==> src/rtl/delay_fifo_pkg.sv <==
// Shared definitions for delay_fifo: count-width helper, drop counter width, status bit indices.
// Optional overflow tracking is enabled with DELAY_FIFO_OVF_EN.
package delay_fifo_pkg;

    localparam int DROP_CNT_W = 8;

    // Bit positions of the status flags the top keeps in one registered vector
    typedef enum int unsigned {
        STAT_EMPTY = 0,
        STAT_FULL  = 1,
        STAT_AFULL = 2,
        STAT_OVF   = 3
    } status_bit_e;

    function automatic int cnt_width(input int depth);
        return $clog2(depth + 1);
    endfunction

endpackage

==> src/rtl/delay_fifo_age.sv <==
// One per-entry residency counter: clears to zero on load, counts up when enabled,
// and holds at its maximum instead of wrapping.
module delay_fifo_age #(
    parameter int DELAY_WIDTH = 8
) (
    input  logic                   clk,
    input  logic                   rst_n,
    input  logic                   clr,
    input  logic                   en,
    output logic [DELAY_WIDTH-1:0] age
);

    always_ff @(posedge clk or negedge rst_n) begin
        if (!rst_n) begin
            age <= '0;
        end else if (clr) begin
            age <= '0;
        end else if (en && (age != '1)) begin
            age <= age + 1'b1;
        end
    end

endmodule

==> src/rtl/delay_fifo.sv <==
// Synchronous FIFO where every entry must reside at least delay_cfg cycles before it can pop.
// Define DELAY_FIFO_OVF_EN to track refused writes in ovf_sticky / drop_cnt.
module delay_fifo
    import delay_fifo_pkg::*;
#(
    parameter int DATA_WIDTH   = 4,
    parameter int FIFO_DEPTH   = 16,
    parameter int DELAY_WIDTH  = 8,
    parameter int AFULL_THRESH = FIFO_DEPTH - 2
) (
    input  logic                              clk,
    input  logic                              rst_n,
    input  logic                              flush,
    input  logic [DELAY_WIDTH-1:0]            delay_cfg,
    input  logic                              in_valid,
    output logic                              in_ready,
    input  logic [DATA_WIDTH-1:0]             data_in,
    output logic                              out_valid,
    input  logic                              out_ready,
    output logic [DATA_WIDTH-1:0]             data_out,
    output logic [$clog2(FIFO_DEPTH+1)-1:0]   count,
    output logic                              full,
    output logic                              empty,
    output logic                              almost_full,
    output logic                              ovf_sticky,
    output logic [DROP_CNT_W-1:0]             drop_cnt
);

    localparam int PTR_W = $clog2(FIFO_DEPTH);
    localparam int CNT_W = cnt_width(FIFO_DEPTH);
    localparam logic [CNT_W-1:0] DEPTH_C = CNT_W'(FIFO_DEPTH);
    localparam logic [CNT_W-1:0] AFULL_C = CNT_W'(AFULL_THRESH);

    // Handshakes: a transfer happens on a rising edge where valid && ready are both high.
    // in_ready depends only on registered state; out_valid only on registered state and delay_cfg.

    logic [DATA_WIDTH-1:0]  mem [FIFO_DEPTH];
    logic [PTR_W-1:0]       wr_ptr;
    logic [PTR_W-1:0]       rd_ptr;
    logic [CNT_W-1:0]       count_q;
    logic [CNT_W-1:0]       count_nxt;
    logic [STAT_AFULL:0]    flags_q;
    logic [DELAY_WIDTH-1:0] age_q [FIFO_DEPTH];
    logic [DELAY_WIDTH-1:0] thresh;
    logic                   head_mature;
    logic                   push;
    logic                   pop;

    assign in_ready = !flags_q[STAT_FULL];
    assign push     = in_valid && in_ready;

    // A zero delay still needs one edge of residency, so the threshold never drops below 1
    assign thresh      = (delay_cfg == '0) ? DELAY_WIDTH'(1) : delay_cfg;
    assign head_mature = (age_q[rd_ptr] >= thresh);
    assign out_valid   = !flags_q[STAT_EMPTY] && head_mature;
    assign pop         = out_valid && out_ready;

    assign data_out    = mem[rd_ptr];
    assign count       = count_q;
    assign empty       = flags_q[STAT_EMPTY];
    assign full        = flags_q[STAT_FULL];
    assign almost_full = flags_q[STAT_AFULL];

    always_comb begin
        count_nxt = count_q;
        if (flush) begin
            count_nxt = '0;
        end else if (push && !pop) begin
            count_nxt = count_q + 1'b1;
        end else if (pop && !push) begin
            count_nxt = count_q - 1'b1;
        end
    end

    always_ff @(posedge clk or negedge rst_n) begin
        if (!rst_n) begin
            wr_ptr  <= '0;
            rd_ptr  <= '0;
            count_q <= '0;
            flags_q <= '0;
            flags_q[STAT_EMPTY] <= 1'b1;
        end else begin
            if (flush) begin
                wr_ptr <= '0;
                rd_ptr <= '0;
            end else begin
                if (push) wr_ptr <= wr_ptr + 1'b1;
                if (pop)  rd_ptr <= rd_ptr + 1'b1;
            end
            count_q             <= count_nxt;
            flags_q[STAT_EMPTY] <= (count_nxt == '0);
            flags_q[STAT_FULL]  <= (count_nxt == DEPTH_C);
            flags_q[STAT_AFULL] <= (count_nxt >= AFULL_C);
        end
    end

    always_ff @(posedge clk) begin
        if (push && !flush) begin
            mem[wr_ptr] <= data_in;
        end
    end

    // Slot i is occupied when its distance from the head is below the current count
    for (genvar i = 0; i < FIFO_DEPTH; i++) begin : g_age
        logic [PTR_W-1:0] offs;
        logic             occupied;
        logic             wr_here;

        assign offs     = PTR_W'(i) - rd_ptr;
        assign occupied = (CNT_W'(offs) < count_q);
        assign wr_here  = push && (wr_ptr == PTR_W'(i));

        delay_fifo_age #(
            .DELAY_WIDTH (DELAY_WIDTH)
        ) u_age (
            .clk   (clk),
            .rst_n (rst_n),
            .clr   (flush || wr_here),
            .en    (occupied),
            .age   (age_q[i])
        );
    end

`ifdef DELAY_FIFO_OVF_EN
    logic                  ovf_q;
    logic [DROP_CNT_W-1:0] drop_q;
    logic                  drop_evt;

    assign drop_evt = in_valid && !in_ready && !flush;

    always_ff @(posedge clk or negedge rst_n) begin
        if (!rst_n) begin
            ovf_q  <= 1'b0;
            drop_q <= '0;
        end else if (flush) begin
            ovf_q  <= 1'b0;
            drop_q <= '0;
        end else if (drop_evt) begin
            ovf_q <= 1'b1;
            if (drop_q != '1) drop_q <= drop_q + 1'b1;
        end
    end

    assign ovf_sticky = ovf_q;
    assign drop_cnt   = drop_q;
`else
    assign ovf_sticky = 1'b0;
    assign drop_cnt   = '0;
`endif

endmodule

==> config.mk <==
export PLATFORM = ihp-sg13g2
export DESIGN_NAME = delay_fifo
export DESIGN_NICKNAME = d
export VERILOG_FILES = /design/src/rtl/delay_fifo_pkg.sv /design/src/rtl/delay_fifo_age.sv /design/src/rtl/delay_fifo.sv
export SDC_FILE = /design/constraint.sdc
export NUM_CORES = 1
export LEC_CHECK = 0
export BUFFER_PORTS_ARGS = -buffer_cell sg13g2_buf_4
export CORE_MARGIN = 25
export CORE_UTILIZATION = 45
export CTS_CLUSTER_SIZE = 4
export DETAILED_ROUTE_END_ITERATION = 16
export SLEW_MARGIN = 20
export SYNTH_ARGS = -nofsm -noshare
export SYNTH_HDL_FRONTEND = slang
export SYNTH_HIERARCHICAL = 1
export SYNTH_SLANG_ARGS = --single-unit
==> constraint.sdc <==
create_clock -name clk -period 2.6 [get_ports clk]
set_input_delay 0.39 -clock clk [delete_from_list [all_inputs] [get_ports clk]]
set_output_delay 0.39 -clock clk [all_outputs]
set_load 0.01 [all_outputs]
== Yosys cells after proc, flatten, opt, wreduce, memory -nomap -nowiden ==
Memory sizes are Yosys's and may differ from the RTL's.
Cells that the tools add are included.
Word-level totals
  memory bits (writable): 64
  flip-flop bits (word level): 144
  memories: 1
  word-level logic and storage cells: 234
  output and inout bits: 23
Operators by class
  $add $sub $neg: 36
  order comparisons: 19
  bitwise operators: 1
  equality and inequality tests: 32
  muxes and demuxes: 45
  reductions and logical operators: 80
Memories
  mem: depth 16, width 4, read ports 1, clocked after memory_dff 0, write ports 1, line delay_fifo.sv:37  | logic [DATA_WIDTH-1:0] mem [FIFO_DEPTH];
Operator list (count)
  8-bit 2-to-1 mux: 35
  8-bit by 1-bit adder with 8-bit output (second input constant): 16
  8-bit != test (second input constant): 16
  4-bit by 5-bit less-than comparator with 1-bit output: 16
  1-bit logical AND: 38
  2-bit nonzero test: 18
  8-bit binary-select mux with 4-bit select: 1
  4-bit == test (second input constant): 8
  4-bit subtractor (first input constant): 8
  4-bit by 3-bit == test with 1-bit output (second input constant): 4
  1-bit logical OR: 16
  4-bit 2-to-1 mux: 4
  3-bit by 4-bit subtractor with 4-bit output (first input constant): 4
  5-bit 2-to-1 mux: 3
  4-bit by 1-bit adder with 4-bit output (second input constant): 2
  4-bit by 2-bit == test with 1-bit output (second input constant): 2
  8-bit greater-or-equal comparator: 1
  8-bit logical NOT: 1
  1-bit by 4-bit subtractor with 4-bit output (first input constant): 2
  2-bit by 4-bit subtractor with 4-bit output (first input constant): 2
  5-bit by 1-bit adder with 5-bit output (second input constant): 1
  5-bit == test (second input constant): 1
  5-bit by 4-bit greater-or-equal comparator with 1-bit output (second input constant): 1
  5-bit greater-or-equal comparator (second input constant): 1
  other kinds (7): 12

== Depth between registers and ports, before layout ==
Gate-level depths: netlist of the first run.
  word-level depth: 12
  depth in mapped cells: 15
  gate-level depth less buffers: 12

== Modules after synthesis ==
Netlist of the first run, hierarchy kept.
By module, submodules not included
  delay_fifo_age: area each 720.3 um^2, cells an instance 43, sequential area each 391.9 um^2, times used 16
  delay_fifo: area each 10730.2 um^2, cells an instance 567, sequential area each 3919.1 um^2, times used 1

== Worst setup path before layout of the first run ==
No wires, ideal clock.
  kind: reg2reg
  start point: register rd_ptr[0]
  end point: register g_age[6].u_age.age[5]
  slack: 490 ps
  stages on the path, launching flop included: 13
  buffers on the path: 4
  arrival: 1993 ps
  data required time: 2483 ps
  clock period less this slack: 2110 ps
  library setup time: 117 ps
  cells stage by stage: dfrbpq_1 > buf_16 > buf_2 > buf_1 > buf_1 > nand2_1 > xnor2_1 > a21oi_1 > o21ai_1 > nand4_1 > nor2_1 > mux2_1 > and2_1
On the way
  cells in the longest elaborated chain, start to end: 4
RTL lines
  start: declaration: line delay_fifo.sv:39  | logic [PTR_W-1:0] rd_ptr;
  start signal: assignment: line delay_fifo.sv:88  | if (pop) rd_ptr <= rd_ptr + 1'b1;
  3-bit by 4-bit subtractor with 4-bit output: line delay_fifo.sv:109  | assign offs = PTR_W'(i) - rd_ptr;
  4-bit by 5-bit less-than comparator with 1-bit output: line delay_fifo.sv:110  | assign occupied = (CNT_W'(offs) < count_q);
  via g_age[6].occupied: line delay_fifo.sv:106  | logic occupied;
  1-bit logical AND: line delay_fifo_age.sv:18  | end else if (en && (age != '1)) begin
  2-bit nonzero test (no line)
  end signal: assignment: line delay_fifo_age.sv:19  | age <= age + 1'b1;
  end: declaration: line delay_fifo_age.sv:10  | output logic [DELAY_WIDTH-1:0] age
The timed path passes the listed nets, and every way through them passes these cells.
A chain may end at the register's enable or synchronous reset.

== Worst setup path after layout of the first run ==
  start point: register rd_ptr[0]
  end point: output port out_valid
On the way
  cells in the longest elaborated chain, start to end: 6
RTL lines
  4-bit inverter with 5-bit output (implied by the code): line delay_fifo.sv:54  | assign head_mature = (age_q[rd_ptr] >= thresh);
  8-bit binary-select mux with 4-bit select: line delay_fifo.sv:54
  8-bit 2-to-1 mux (implied by the code) (2 in series): line delay_fifo.sv:54
  8-bit greater-or-equal comparator: line delay_fifo.sv:54
  1-bit logical AND: line delay_fifo.sv:55  | assign out_valid = !flags_q[STAT_EMPTY] && head_mature;
  end: declaration: line delay_fifo.sv:18  | output logic out_valid,
Every way passes these cells. The select of a mux whose other input is x is not followed.

==> metrics, run 1 <==
Crit. path cell count 13; share of layout cells above drive strength 1 10.4%; full die area 74,200 um^2; CTS tree done; YS warnings 19; clk buf depth 3; CP max stage cell dfrbpq_2; final setup violation count 0; crit path max fanout 7; Compound-Gate Fraction of Synth Area 8.55%; CP Data Arrival Time 2.06 ns; Layout Cells excl Fill 1,443; cell area after layout 26,000 um^2; 1st-iter DRT viols 486; Worst R2R Path Depth 14; Final Max Tran Viols 0; cell family with most CP delay simple AND/OR/NAND/NOR gates; Site Rows 58; Worst setup EP type primary output; first-pass GRT wire length 66,800 um; clock root buffer buf_8; critical-path cell list buf_1, mux2_1, nand3_1, and4_1, nand3_1, a221oi_1, nor2_1, and2_1, nor3_1, o21ai_1, nand2_1, a21oi_2, buf_4; die height 272 um; area of the core 48,600 um^2; Top Ports 40; largest net degree at the start of global routing 9; xor-xnor portion of the synthesized cell area 2.41%; Total Wirelength 43,800 um; Sink Count 208; H-tree levels 3; drc violations 0; largest family of logic cells by synthesized area simple AND/OR/NAND/NOR gates; post-DP HPWL 33,400 um; Pwr Total 9.46 mW; DRT Pass-1 Iters 4; WP buf/inv 2; Sequential Area 10,200 um^2; leak pwr 1580 nW; worst vdd ir 5010 uV; status completed; Die Wd 272 um; via count 9,577; Nets 1,458; Avg Cell Area, Syn 17.7 um^2; CTS Buf Count 61; mapped cell area 22,300 um^2; Hold Path Stages 2; max cap viols 0; Cells after Synth 1,255; Initial Utilization 45.8%; multi-input logic area 11,100 um^2; CTS clk-pin slew, worst paths 0.02 ns; max-fanout violation count 0; number of port buffers 30; GRT Total Usage 7.77%; final core occ 53.5%; Antenna diodes 0; PwrDens 363 nW/um^2; worst path required time 2.21 ns; type of the worst setup path flop to primary output; hold slack 0.264 ns; min Tclk post-route 2.45 ns; Antenna Nets Post-Route 0; fmax 409 MHz; Seq/Total Area, Yosys 45.8%; Hold Violations, Final 0; fin crit share 94.1%; Yosys reg bits 208; drt via density 6.64; worst setup margin 0.153 ns; CP most frequent cell nand3_1; clock skew 0.0114 ns; placed cell areas 23,200 um^2; slew at the pin with the worst max-slew slack 0.447 ns; tap cell count 0; mux cell area share after synthesis 17.9%; nature of the critical path startpoint flop; setup TNS 0 ns; routed length per instance 30.3 um; HP Class input pin to flop; pre-CTS setup slack 0.234 ns; GR Overflow Total 0; Area growth syn-to-layout 17.0%; dpl cells 1,377; routability cong. 0.503; vias in the first global route 9,521; Yosys cell types 35; Clock Latency Late Sink 0.33 ns; simple-gate share of the synthesized area 20.9%; antenna violations before repair 0; FILL cells 2,585; Crit path largest cell delay 0.25 ns; Max-slew headroom 82.2%; top_reg_cell synth dfrbpq_1
==> cell usage in the layout (no fill, tap or decap) <==
| master | n |
|---|---|
| nand2_2 | 16 |
| tiehi | 64 |
| nor3_1 | 61 |
| nor4_1 | 18 |
| buf_8 | 13 |
| a21oi_1 | 93 |
| xor2_1 | 4 |
| nor2_1 | 172 |
| buf_1 | 72 |
| nand4_1 | 16 |
| buf_4 | 33 |
| and4_1 | 19 |
| nor2b_2 | 2 |
| or2_1 | 9 |
| inv_1 | 52 |
| a21oi_2 | 18 |
| dfrbpq_1 | 206 |
| xnor2_1 | 33 |
| nor2b_1 | 36 |
| and3_1 | 2 |
| mux2_1 | 108 |
| o21ai_1 | 42 |
| inv_4 | 1 |
| buf_2 | 9 |
| buf_16 | 56 |
| dfrbpq_2 | 2 |
| mux4_1 | 53 |
| and2_1 | 48 |
| nand2_1 | 89 |
| a22oi_1 | 5 |
| nand3b_1 | 2 |
| a21o_1 | 21 |
| a221oi_1 | 7 |
| nand3_1 | 38 |
| tielo | 9 |
| nand2b_1 | 14 |
==> Yosys cell counts (3+ instances only) <==
library cell / number / area share, %
xor2_1: 4 / 0.26
a21oi_1: 94 / 3.8
mux4_1: 53 / 9.1
nand3_1: 38 / 1.5
nor3_1: 61 / 2.5
a21oi_2: 17 / 1.1
nand2_1: 89 / 2.9
a22oi_1: 5 / 0.24
nand2_2: 16 / 0.78
buf_2: 5 / 0.20
or2_1: 9 / 0.37
nor4_1: 18 / 0.88
inv_1: 52 / 1.3
a221oi_1: 7 / 0.46
o21ai_1: 42 / 1.7
nor2_1: 172 / 5.6
nand2b_1: 14 / 0.57
nand4_1: 16 / 0.78
and4_1: 19 / 1.2
buf_4: 6 / 0.39
xnor2_1: 33 / 2.2
buf_16: 3 / 0.61
and2_1: 48 / 2.0
nor2b_1: 36 / 1.5
dfrbpq_1: 208 / 46
buf_1: 50 / 1.6
mux2_1: 108 / 8.8
a21o_1: 21 / 1.2
==> cells by family after synthesis <==
family,count (synthesis)
compound gates,186
xor+xnor,37
buf+inv,119
flops,208
mux,161
other cells,2
simple gates,542
==> routing by layer <==
layer / global-route usage (%) / routed length, um / vias to the layer above
Metal1: - / - / 4947
Metal2: 18.6 / 22500 / 4407
Metal3: 13.0 / 20000 / 218
Metal4: 0.0292 / 1180 / 5
Metal5: 0 / 14 / -
==> final timing paths <==
kind                                       start                                end  slack (ns)
setup / recovery           rd_ptr[0]$_DFFE_PN0P_                          out_valid        0.15
hold / removal                        data_in[0]                mem[8][0]$_DFFE_PP_        0.26
setup reg to reg           rd_ptr[3]$_DFFE_PN0P_               flags_q[2]$_DFF_PN0_        0.30
hold reg to reg             mem[10][1]$_DFFE_PP_               mem[10][1]$_DFFE_PP_        0.31
max in group asynchronous                  rst_n              wr_ptr[1]$_DFFE_PN0P_        1.61
min in group asynchronous                  rst_n  g_age[0].u_age/age[0]$_DFFE_PN0P_        0.44
==> area by class of cell <==
type	count	area share, %
sequential	208	39.2
inverter	53	1.13
multi-input combinational	926	42.6
clock buffer	65	10.6
tie	73	2.04
timing repair buffer	118	4.52
==> report_power, final <==
| part | switching, mW | internal, mW | total, mW |
|---|---|---|---|
| Combinational | 0.182 | 0.152 | 0.334 |
| Clock | 1.27 | 3.35 | 4.61 |
| Sequential | 0.0407 | 4.47 | 4.51 |
==> state kept, by name, summed over array words and instances, names as in the netlist <==
name             flops
count                5
flags_q              3
g_age.u_age/age    128
mem                 64
rd_ptr               4
wr_ptr               4
==> repair_timing <==
item,CTS,global route
resized for setup,7,13
setup endpoints to repair,3,4
gates cloned,0,0
hold buffers,0,0
pin swaps,0,1
setup buffers,0,1
==> worst reg2reg max path, stage by stage (launching register included) <==
cell and delay (ns):
dfrbpq_1 0.29, buf_4 0.19, buf_1 0.15, mux2_1 0.20, mux4_1 0.20, o21ai_1 0.09, a221oi_1 0.05, a221oi_1 0.17
nor2b_1 0.09, a21oi_2 0.13, buf_1 0.19, mux2_1 0.21, nor2b_1 0.08, o21ai_1 0.08, a21oi_1 0.07
Power figures use the tool's default switching activity.
==> run 2: changes to the inputs <==
--- a/config.mk
+++ b/config.mk
@@ -10,6 +10,8 @@
 export CORE_UTILIZATION = 45
 export CTS_CLUSTER_SIZE = 4
 export DETAILED_ROUTE_END_ITERATION = 16
+export GPL_TIMING_DRIVEN = 0
+export SETUP_SLACK_MARGIN = 0.02
 export SLEW_MARGIN = 20
 export SYNTH_ARGS = -nofsm -noshare
 export SYNTH_HDL_FRONTEND = slang
==> constraint.sdc (replaced) <==
create_clock -name clk -period 3.1 [get_ports clk]
set_input_delay 0.465 -clock clk [delete_from_list [all_inputs] [get_ports clk]]
set_output_delay 0.465 -clock clk [all_outputs]
set_load 0.01 [all_outputs]
==> run 2 against run 1 <==
Effect of this change: hold slack gained 0.050 ns; first-iteration DRC count grew 8.4%; largest cell class unchanged; clock skew shrank 0.0027 ns; die area is the same; sequential cell count is the same; non-clock buffer count grew 42; critical endpoint unchanged; setup slack lost 0.014 ns; sequential power shrank 16%; final area grew 1.6%.
==> metrics, run 2 (same netlist as run 1, synthesis figures left out) <==
pre-CTS setup slack -0.624 ns; Worst R2R Path Depth 16; fmax 338 MHz; die height 272 um; switching fraction of total power 16.0%; placed cell areas 23,600 um^2; post-DP HPWL 35,500 um; RSZ-0062 raised after global routing yes; net switching power figure 1.27 mW; leak pwr 1560 nW; routability cong. 0.500; Antenna diodes 0; Crit path largest cell delay 0.23 ns; Combinational Power Share 3.6%; sequential share of power 47.4%; slew at the pin with the worst max-slew slack 0.667 ns; H-tree levels 3; Worst setup EP type primary output; Antenna Nets Post-Route 0; full die area 74,200 um^2; most frequent cells in the layout dfrbpq_1, nor2_1, mux2_1; reg2reg start rd_ptr[0]$_DFFE_PN0P_; PwrDens 301 nW/um^2; CTS clk-pin slew, worst paths 0.02 ns; clock skew 0.00872 ns; Internal 6.68 mW; CTS tree done; clk buf depth 3; HP Class flop to flop; area of the core 48,600 um^2; type of the worst setup path flop to primary output; Total Wirelength 46,200 um; crit path from rd_ptr[1]$_DFFE_PN0P_; share of layout cells above drive strength 1 10.6%; FF-to-FF End g_age[4].u_age/age[4]$_DFFE_PN0P_; drt via density 6.56; clock root buffer buf_8; nature of the critical path startpoint flop; final setup violation count 0; largest reg by FF count g_age.u_age/age; final core occ 54.4%; WP buf/inv 5; antenna violations before repair 0; hold path start mem[7][0]$_DFFE_PP_; Site Rows 58; max cap viols 0; Hold Path Stages 1; max FFs per register 128; drc violations 0; CP Data Arrival Time 2.50 ns; number of port buffers 26; commonest non-fill, non-tap cell in the layout dfrbpq_1; via count 9,738; largest net degree at the start of global routing 9; crit path max fanout 8; critical-path cell list buf_4, buf_2, buf_2, buf_1, mux4_1, a221oi_1, nand3_1, a221oi_1, nor2_1, and2_1, nor3_1, o21ai_1, nand2_1, a21oi_1, buf_4; Area growth syn-to-layout 18.8%; vias in the first global route 9,705; status completed; Final Max Tran Viols 0; Sink Count 208; Max-slew headroom 73.4%; r2r setup slk 0.20 ns; worst setup margin 0.138 ns; Clk network pwr share 48.9%; first-pass GRT wire length 70,100 um; CP max stage cell buf_1; hold path endpoint mem[7][0]$_DFFE_PP_; cell family with most CP delay buffers and inverters; worst path required time 2.63 ns; Pwr Total 7.96 mW; cell area after layout 26,400 um^2; Clock Latency Late Sink 0.33 ns; fin crit share 95.5%; Die Wd 272 um; CTS Buf Count 61; GRT Total Usage 8.21%; hold slack 0.314 ns; GR Overflow Total 0; max-fanout violation count 0; Initial Utilization 45.8%; Nets 1,500; DRT Pass-1 Iters 5; worst vdd ir 6230 uV; routed length per instance 31.1 um; min Tclk post-route 2.96 ns; 1st-iter DRT viols 527; tap cell count 0; Top Ports 40; Hold Violations, Final 0
==> run 2: power groups by stage <==
stage	registers, mW	logic, mW	clock network, mW
2_1_floorplan	3.79	0.174	0
3_3_place_gp	3.80	0.270	0
3_5_place_dp	3.80	0.288	0
4_1_cts	3.77	0.290	3.90
5_1_grt	3.78	0.320	4.03
6_report	3.77	0.290	3.89
==> run 2: layer usage <==
metal	part of all wire (%)	wire (um)	GRT usage, %	vias up
Metal4	2.4	1130	0.0585	2
Metal2	50	23000	19.3	4511
Metal3	48	22000	14.0	192
Metal1	-	-	-	5033
Metal5	0.032	15	0	-
==> run 2: timing repair <==
item / 4_1_cts / 5_1_grt
resized for setup: 10 / 6
hold buffers: 0 / 0
pin swaps: 0 / 3
setup buffers: 0 / 6
setup endpoints to repair: 62 / 18
==> run 2: area by class of cell <==
| type | count | area, um^2 |
|---|---|---|
| Buffer | 66 | 680 |
| Clock buffer | 65 | 2750 |
| Fill cell | 2570 | 22200 |
| Inverter | 53 | 294 |
| Multi-Input combinational cell | 926 | 11100 |
| Sequential cell | 208 | 10200 |
| Tie cell | 73 | 530 |
| Timing Repair Buffer | 94 | 922 |
==> run 2: worst max path at each step <==
stage	endpoint	slack, ns	depth (start not counted)
final	out_valid	0.14	15
after global routing	out_valid	-0.04	16
after CTS	out_valid	0.04	16
after detailed placement	g_age[6].u_age/age[4]$_DFFE_PN0P_	-0.62	16
after global placement	g_age[6].u_age/age[5]$_DFFE_PN0P_	0.40	12
after floorplan	g_age[6].u_age/age[5]$_DFFE_PN0P_	0.99	12
==> run 2: worst reg2reg max path, stage delays in order, from the launching register on <==
cell and delay (ns):
dfrbpq_1 0.21, buf_16 0.09, buf_4 0.18, buf_2 0.16, buf_4 0.18, buf_1 0.12, buf_1 0.17, o21ai_1 0.14
a21o_1 0.13, a21oi_1 0.10, nor2b_1 0.14, a21oi_1 0.08, o21ai_1 0.36, nand4_1 0.33, a21oi_2 0.18, nand2_2 0.08
mux2_1 0.14
==> run 2: through the flow <==
step / setup TNS (ns) / cells
2_1_floorplan: 0 / 1326
3_3_place_gp: 0 / 1352
3_5_place_dp: -15.06 / 1414
4_1_cts: 0 / 1479
5_1_grt: -0.0442 / 1485
6_report: 0 / 1485
